==> src/rtl/pipe_ctrl.sv <==
// Pipeline stall/flush controller with memory-response capture and optional
// performance counters (enabled by defining PIPE_CTRL_PERF_EN).
module pipe_ctrl #(
   parameter int NUM_STAGES  = 5,
   parameter int HAZ_STAGE   = 2,
   parameter int FLUSH_STAGE = 3,
   parameter int DATA_W      = 32,
   parameter int CTR_W       = 32
) (
   input  logic                  clk,
   input  logic                  rst,
   input  logic                  imem_req,
   input  logic                  imem_resp,
   input  logic [DATA_W-1:0]     imem_rdata,
   input  logic                  dmem_req,
   input  logic                  dmem_resp,
   input  logic [DATA_W-1:0]     dmem_rdata,
   input  logic                  hazard_stall,
   input  logic                  redirect,
   input  logic                  perf_clr,
   output logic [NUM_STAGES-1:0] stage_load,
   output logic [NUM_STAGES-1:0] stage_flush,
   output logic [DATA_W-1:0]     fetch_rdata,
   output logic [DATA_W-1:0]     mem_rdata,
   output logic [CTR_W-1:0]      cyc_ctr,
   output logic [CTR_W-1:0]      mem_stall_ctr,
   output logic [CTR_W-1:0]      haz_stall_ctr,
   output logic [CTR_W-1:0]      redirect_ctr
);

   generate
      if (!(1 <= HAZ_STAGE && HAZ_STAGE < FLUSH_STAGE && FLUSH_STAGE < NUM_STAGES)) begin : g_bad_params
         $error("pipe_ctrl: requires 1 <= HAZ_STAGE < FLUSH_STAGE < NUM_STAGES");
      end
   endgenerate

   logic              i_done, d_done;
   logic [DATA_W-1:0] i_cap, d_cap;
   logic              mem_stall, advance;

   assign mem_stall = (imem_req & ~(imem_resp | i_done)) |
                      (dmem_req & ~(dmem_resp | d_done));
   assign advance   = ~mem_stall;

   // A response landing while the other channel still stalls is parked here
   // until the whole pipe advances.
   always_ff @(posedge clk or posedge rst) begin
      if (rst) begin
         // NOTE: sequential state uses <= so every flop samples pre-edge values.
         i_done <= 1'b0;
         d_done <= 1'b0;
         // NOTE: capture registers are reset too, so stale data never leaks after reset.
         i_cap  <= '0;
         d_cap  <= '0;
      end else if (advance) begin
         i_done <= 1'b0;
         d_done <= 1'b0;
      end else begin
         if (imem_req && imem_resp) begin
            i_done <= 1'b1;
            i_cap  <= imem_rdata;
         end
         if (dmem_req && dmem_resp) begin
            d_done <= 1'b1;
            d_cap  <= dmem_rdata;
         end
      end
   end

   assign fetch_rdata = i_done ? i_cap : imem_rdata;
   assign mem_rdata   = d_done ? d_cap : dmem_rdata;

   logic [NUM_STAGES-1:0] haz_load, haz_flush, redir_flush;

   always_comb begin
      // NOTE: defaults first so no path through this block infers a latch.
      haz_load    = '0;
      haz_flush   = '0;
      redir_flush = '0;
      for (int i = 0; i < NUM_STAGES; i++) begin
         haz_load[i]    = (i >= HAZ_STAGE);
         haz_flush[i]   = (i == HAZ_STAGE);
         redir_flush[i] = (i >= 1) && (i < FLUSH_STAGE);
      end
   end

   // Redirect wins over hazard; both wait while memory stalls.
   always_comb begin
      stage_load  = '0;
      stage_flush = '0;
      if (rst) begin
         stage_flush = '1;
      end else if (advance) begin
         if (redirect) begin
            stage_load  = '1;
            stage_flush = redir_flush;
         end else if (hazard_stall) begin
            stage_load  = haz_load;
            stage_flush = haz_flush;
         end else begin
            stage_load  = '1;
         end
      end
   end

`ifdef PIPE_CTRL_PERF_EN
   localparam logic [CTR_W-1:0] CTR_ONE = {{(CTR_W-1){1'b0}}, 1'b1};

   logic [CTR_W-1:0] cyc_q, mem_q, haz_q, red_q;

   function automatic logic [CTR_W-1:0] sat_inc(input logic [CTR_W-1:0] c, input logic en);
      return (en && (c != '1)) ? c + CTR_ONE : c;
   endfunction

   always_ff @(posedge clk or posedge rst) begin
      if (rst) begin
         cyc_q <= '0;
         mem_q <= '0;
         haz_q <= '0;
         red_q <= '0;
      end else if (perf_clr) begin
         cyc_q <= '0;
         mem_q <= '0;
         haz_q <= '0;
         red_q <= '0;
      end else begin
         cyc_q <= sat_inc(cyc_q, 1'b1);
         mem_q <= sat_inc(mem_q, mem_stall);
         haz_q <= sat_inc(haz_q, advance & hazard_stall & ~redirect);
         red_q <= sat_inc(red_q, advance & redirect);
      end
   end

   assign cyc_ctr       = cyc_q;
   assign mem_stall_ctr = mem_q;
   assign haz_stall_ctr = haz_q;
   assign redirect_ctr  = red_q;
`else
   logic unused_perf_clr;
   assign unused_perf_clr = perf_clr;

   assign cyc_ctr       = '0;
   assign mem_stall_ctr = '0;
   assign haz_stall_ctr = '0;
   assign redirect_ctr  = '0;
`endif

endmodule

==> config.mk <==
export PLATFORM = asap7
export DESIGN_NAME = pipe_ctrl
export DESIGN_NICKNAME = d
export VERILOG_FILES = /design/src/rtl/pipe_ctrl.sv
export SDC_FILE = /design/constraint.sdc
export NUM_CORES = 1
export LEC_CHECK = 0
export BUFFER_PORTS_ARGS = -buffer_cell BUFx4_ASAP7_75t_R
export CORE_AREA = 1 1 16.2 11.9
export CORNER = TC
export DETAILED_ROUTE_END_ITERATION = 7
export DIE_AREA = 0 0 17.2 12.9
export MAX_ROUTING_LAYER = M5
export PLACE_DENSITY = 0.88
export SKIP_CTS_REPAIR_TIMING = 1
export SYNTH_ARGS = -nofsm -noshare
export SYNTH_HDL_FRONTEND = slang
export SYNTH_SLANG_ARGS = --single-unit
==> constraint.sdc <==
# times in ps, capacitances in fF
create_clock -name clk -period 730 [get_ports clk]
set_input_delay 146 -clock clk [delete_from_list [all_inputs] [get_ports clk]]
set_output_delay 146 -clock clk [all_outputs]
set_load 2 [all_outputs]
* Word level (Yosys, flattened, before mapping)
Cells that the tools add are included.
W data, S select, Z words.
** Storage, ports and cells
- Word-level logic and storage cells :: 31
- Output and inout port bits :: 202
- RAM bits :: 0
- Register bits after elaboration :: 66
- Memories kept :: 0
- Bits in latches :: 0
- Memory bits (read-only) :: 0
** Operators by class
- Div/mod/pow operators :: 0
- Multipliers :: 0
- $add $sub $neg :: 0
- Shifts and indexed selects :: 0
- Bitwise operators :: 7
- Magnitude comparators :: 0
- Reduce and logical (&&, ||, !) cells :: 4
- Equal/unequal tests :: 2
- Multiplexer cells :: 14
** Operators by type and width (number)
- $mux W32 :: 2
- $mux W5 :: 3
- $mux W3 :: 3
- $mux W1 :: 4
- $mux W2 :: 2
- $ne A2 B1 Y1 const B :: 2
- $reduce_and A2 Y1 :: 2
- $or A1 B1 Y1 :: 3
- $and A1 B1 Y1 :: 2
- $logic_and A1 B1 Y1 :: 2
- $not A1 Y1 :: 2

* Depth between registers and ports, before layout
- Word-level depth :: 6
- Mapped depth :: 5

* Least setup slack after synthesis
No wires, ideal clock.
- Path type :: in2out
- Start :: in rst
- End :: out stage_load[1]
- Path slack :: 122.4 ps
- Buffers on the path :: 1
- Data arrival time :: 461.6 ps
- Cell stages on the path :: 3
- Cell sequence :: INVx1 -> OA211x2 -> BUFx2
** Between the ends
- Longest elaborated chain between the ends :: 1
** RTL lines
- start: declaration :: RTL line 11 : input logic rst,
- $mux W5 :: RTL line 91 : if (rst) begin
- end: declaration :: RTL line 21 : output logic [NUM_STAGES-1:0] stage_load,
Every way passes these cells.

* Final worst setup path
- Start :: in dmem_req
- End :: out stage_load[1]
** Between the ends
- Longest elaborated chain between the ends :: 4
** RTL lines
- start: declaration :: RTL line 15 : input logic dmem_req,
- $and A1 B1 Y1 :: RTL line 42 : (dmem_req & ~(dmem_resp | d_done));
- $or A1 B1 Y1 :: RTL line 41 : assign mem_stall = (imem_req & ~(imem_resp | i_done)) |
- $mux W5 :: RTL line 93 : end else if (advance) begin
- $mux W5 :: RTL line 91
Every way passes these cells.

==> impl_metrics.yaml <==
worst_hold_path:
  min_path_type: "flip-flop to flip-flop"
synth:
  synthCells: 643
  synth_top_cell_by_area: "DFFASRHQNx1"
  synth_area_um2: 71.36
  synthArstFlopShare_pct: 100.0
  yosys-top-cells-area: "DFFASRHQNx1, OA21x2, BUFx2"
  ys_types: 20
  yosysWarnings: 1
  synth_top_area_share_pct: 35.06
  ys_top_cells_by_count: "BUFx2, INVx1, OA21x2, DFFASRHQNx1, NAND2x1"
  avgSynthCellArea_um2: 0.1110
  yosysMostFrequentCell: "BUFx2"
  synth-seq-cells: 66
  synthFlopType: "DFFASRHQNx1"
  seq_area_frac_synth_pct: 35.06
critical_path:
  cp.buffers_inverters: 2
  critPathCaptureType: "output pin"
  cp_max_fo: 35
  worstPathCellList: "BUFx4, NAND2x2, OA22x2, OA211x2, BUFx4"
  cpLargestDelayFamily: "compound AO/OA/AOI/OAI gates"
  cpMaxStageDelayCell: "NAND2x2"
  worstPathRequired_ps: 584
  cp_data_arrival_time_ps: 349
  cp_common_cell: "BUFx4"
  startpoint_type: "input pin"
  critPathKind: "input pin to output pin"
  crit_path_max_incr_delay_ps: 65
global_routing:
  grt_pass1_wl_um: 2436
  first_global_vias: 5145
  gr-usage-all-layers_pct: 10.95
  overflow: 0
  grt_start_max_net_pins: 67
floorplanning:
  fp.dieArea_um2: 221.9
  core-area_um2: 163.9
  ios: 275
  die_y_um: 12.90
  rows: 40
  dieWidth_um: 17.20
  initial_utilization_pct: 43.54
run_status:
  status: "finished, final reports clean"
route:
  wl_m2_um: 587
  drt_iter0_drc: 109
  wl_m4_um: 184
  top_layer: "M5"
  via_per_inst: 6.069
  wire_per_inst_um: 1.727
  drcViolationCount: 0
  drtAntennaViolNets: 0
  wl_m3_um: 623
  drt_pass1_iterations: 3
  wl_um: 1561
  vias: 5486
clocking:
  clkSinkCount: 66
  cts_root_buffer: "BUFx4"
  cts_buffers: 9
  cts_tree: "done"
  clk_pin_slew_ps: 21
  clk_path_buf_depth: 2
  h-tree-depth: 3
  clkLatencyLatePin_ps: 61
placement:
  pre_cts_slack_ps: 235.4
  place.gp.congestion: 0.5675
  hpwlAfterDp_um: 1151
  port_buffers: 145
timing:
  finalCritPeriodShare_pct: 67.87
  tightest_slew_ps: 206.0
  fin_crit_ps: 495.5
  finalSetupTns_ps: 0
  fmax_mhz: 2018
  hold_violations: 0
  worst_slew_margin_rel_pct: 35.62
  finalWorstSetupSlack_ps: 234.5
  skew_ps: 3.653
  slew_violations: 0
  setup_violations: 0
  rsz0062_at_grt: "false"
power_and_ir_drop:
  leakage_uw: 0.05751
  ir_drop_v: 0.001214
  power.density_nw_per_um2: 3884
layout:
  fillerInstances: 885
  final_layout_size_suffix_gt1_share_pct: 36.65
  area_growth_syn_to_layout_pct: 20.06
  nets: 894
  n_antenna_cell: 0
  regArea_um2: 25.02
  multiInputGateArea_um2: 27.26
run:
  drv_cap: 0
where the power goes:
part           total [uW]  leakage (uW)  switching [uW]  internal (uW)
clock                75.8       0.00210            35.7           40.1
sequential            134        0.0122            6.74            128
combinational         123        0.0432            62.5           60.0
total                 333        0.0575             105            228
flip-flops by register name (all words and copies together), names as in the netlist:
register	count
d_cap	32
i_cap	32
i_done	1
d_done	1
placed cells by master, fill, tap and decap left out, drive strengths merged:
cell       count
NOR3           1
BUF          162
OR4           64
INV          132
AO21           2
DFFASRHQN     66
NAND2         68
TIEHI         66
OA21         128
OR2            1
AND5           1
AOI211         2
AND2           1
OA22           1
OA211          1
TIELO        128
path summary, 6_finish.rpt:
| check | start | end | slack [ps] | depth (start not counted) |
|---|---|---|---|---|
| min in group asynchronous | rst | i_cap[13]$_DFFE_PP0P_ | 155 | 3 |
| max in group asynchronous | rst | i_cap[27]$_DFFE_PP0P_ | 519 | 3 |
| worst min-delay path | d_cap[27]$_DFFE_PP0P_ | d_cap[27]$_DFFE_PP0P_ | 71 | 2 |
| worst min register to register | d_cap[27]$_DFFE_PP0P_ | d_cap[27]$_DFFE_PP0P_ | 71 | 2 |
| worst max register to register | i_done$_DFFE_PP0P_ | d_cap[4]$_DFFE_PP0P_ | 398 | 3 |
| worst max-delay path | dmem_req | stage_load[1] | 235 | 5 |
per-layer routing:
layer	GRT usage (%)	up-vias
M1	-	2054
M3	13.99	471
M6	-	0
M7	-	-
M5	5.175	0
M2	18.83	2773
M4	4.023	188
metrics by stage:
step / power, uW / util (%) / std cells / hold slack, ps / area, um2
2_1_floorplan: 237.5 / - / 835 / 70.36 / 79.75
3_3_place_gp: 257.4 / 51.26 / 890 / 71.86 / 84.01
3_5_place_dp: 259.1 / 51.26 / 890 / 71.96 / 84.01
4_1_cts: 334.8 / 52.28 / 904 / 71.70 / 85.67
5_1_grt: 346.0 / 52.28 / 904 / 73.05 / 85.67
6_report: 332.8 / 52.28 / 904 / 71.31 / 85.67
cells by family (layout without fill, tap and decap cells):
logic type,after synthesis,after routing,share of synthesized area [%]
buffers and inverters,305,294,26.60
flip-flops,66,66,35.06
AND/OR/NAND/NOR,136,136,18.80
other,2,194,0.1226
AO/OA/AOI/OAI,134,134,19.41
area by class of cell:
class | instances | area share, %
Multi-Input combinational cell | 270 | 31.82
Sequential cell | 66 | 29.20
Timing Repair Buffer | 149 | 17.68
Tie cell | 194 | 9.905
Inverter | 131 | 6.722
Tap cell | 80 | 2.723
Clock buffer | 13 | 1.838
Clock inverter | 1 | 0.1021
worst reg2reg max path: cells and delay by family, from the launching register on:
kind / cells / stage delay, ps
AND/OR/NAND/NOR: 1 / 110
buffers and inverters: 1 / 93
AO/OA/AOI/OAI: 1 / 48
flip-flops: 1 / 64
No activity file was read; power rests on OpenSTA's default activity.
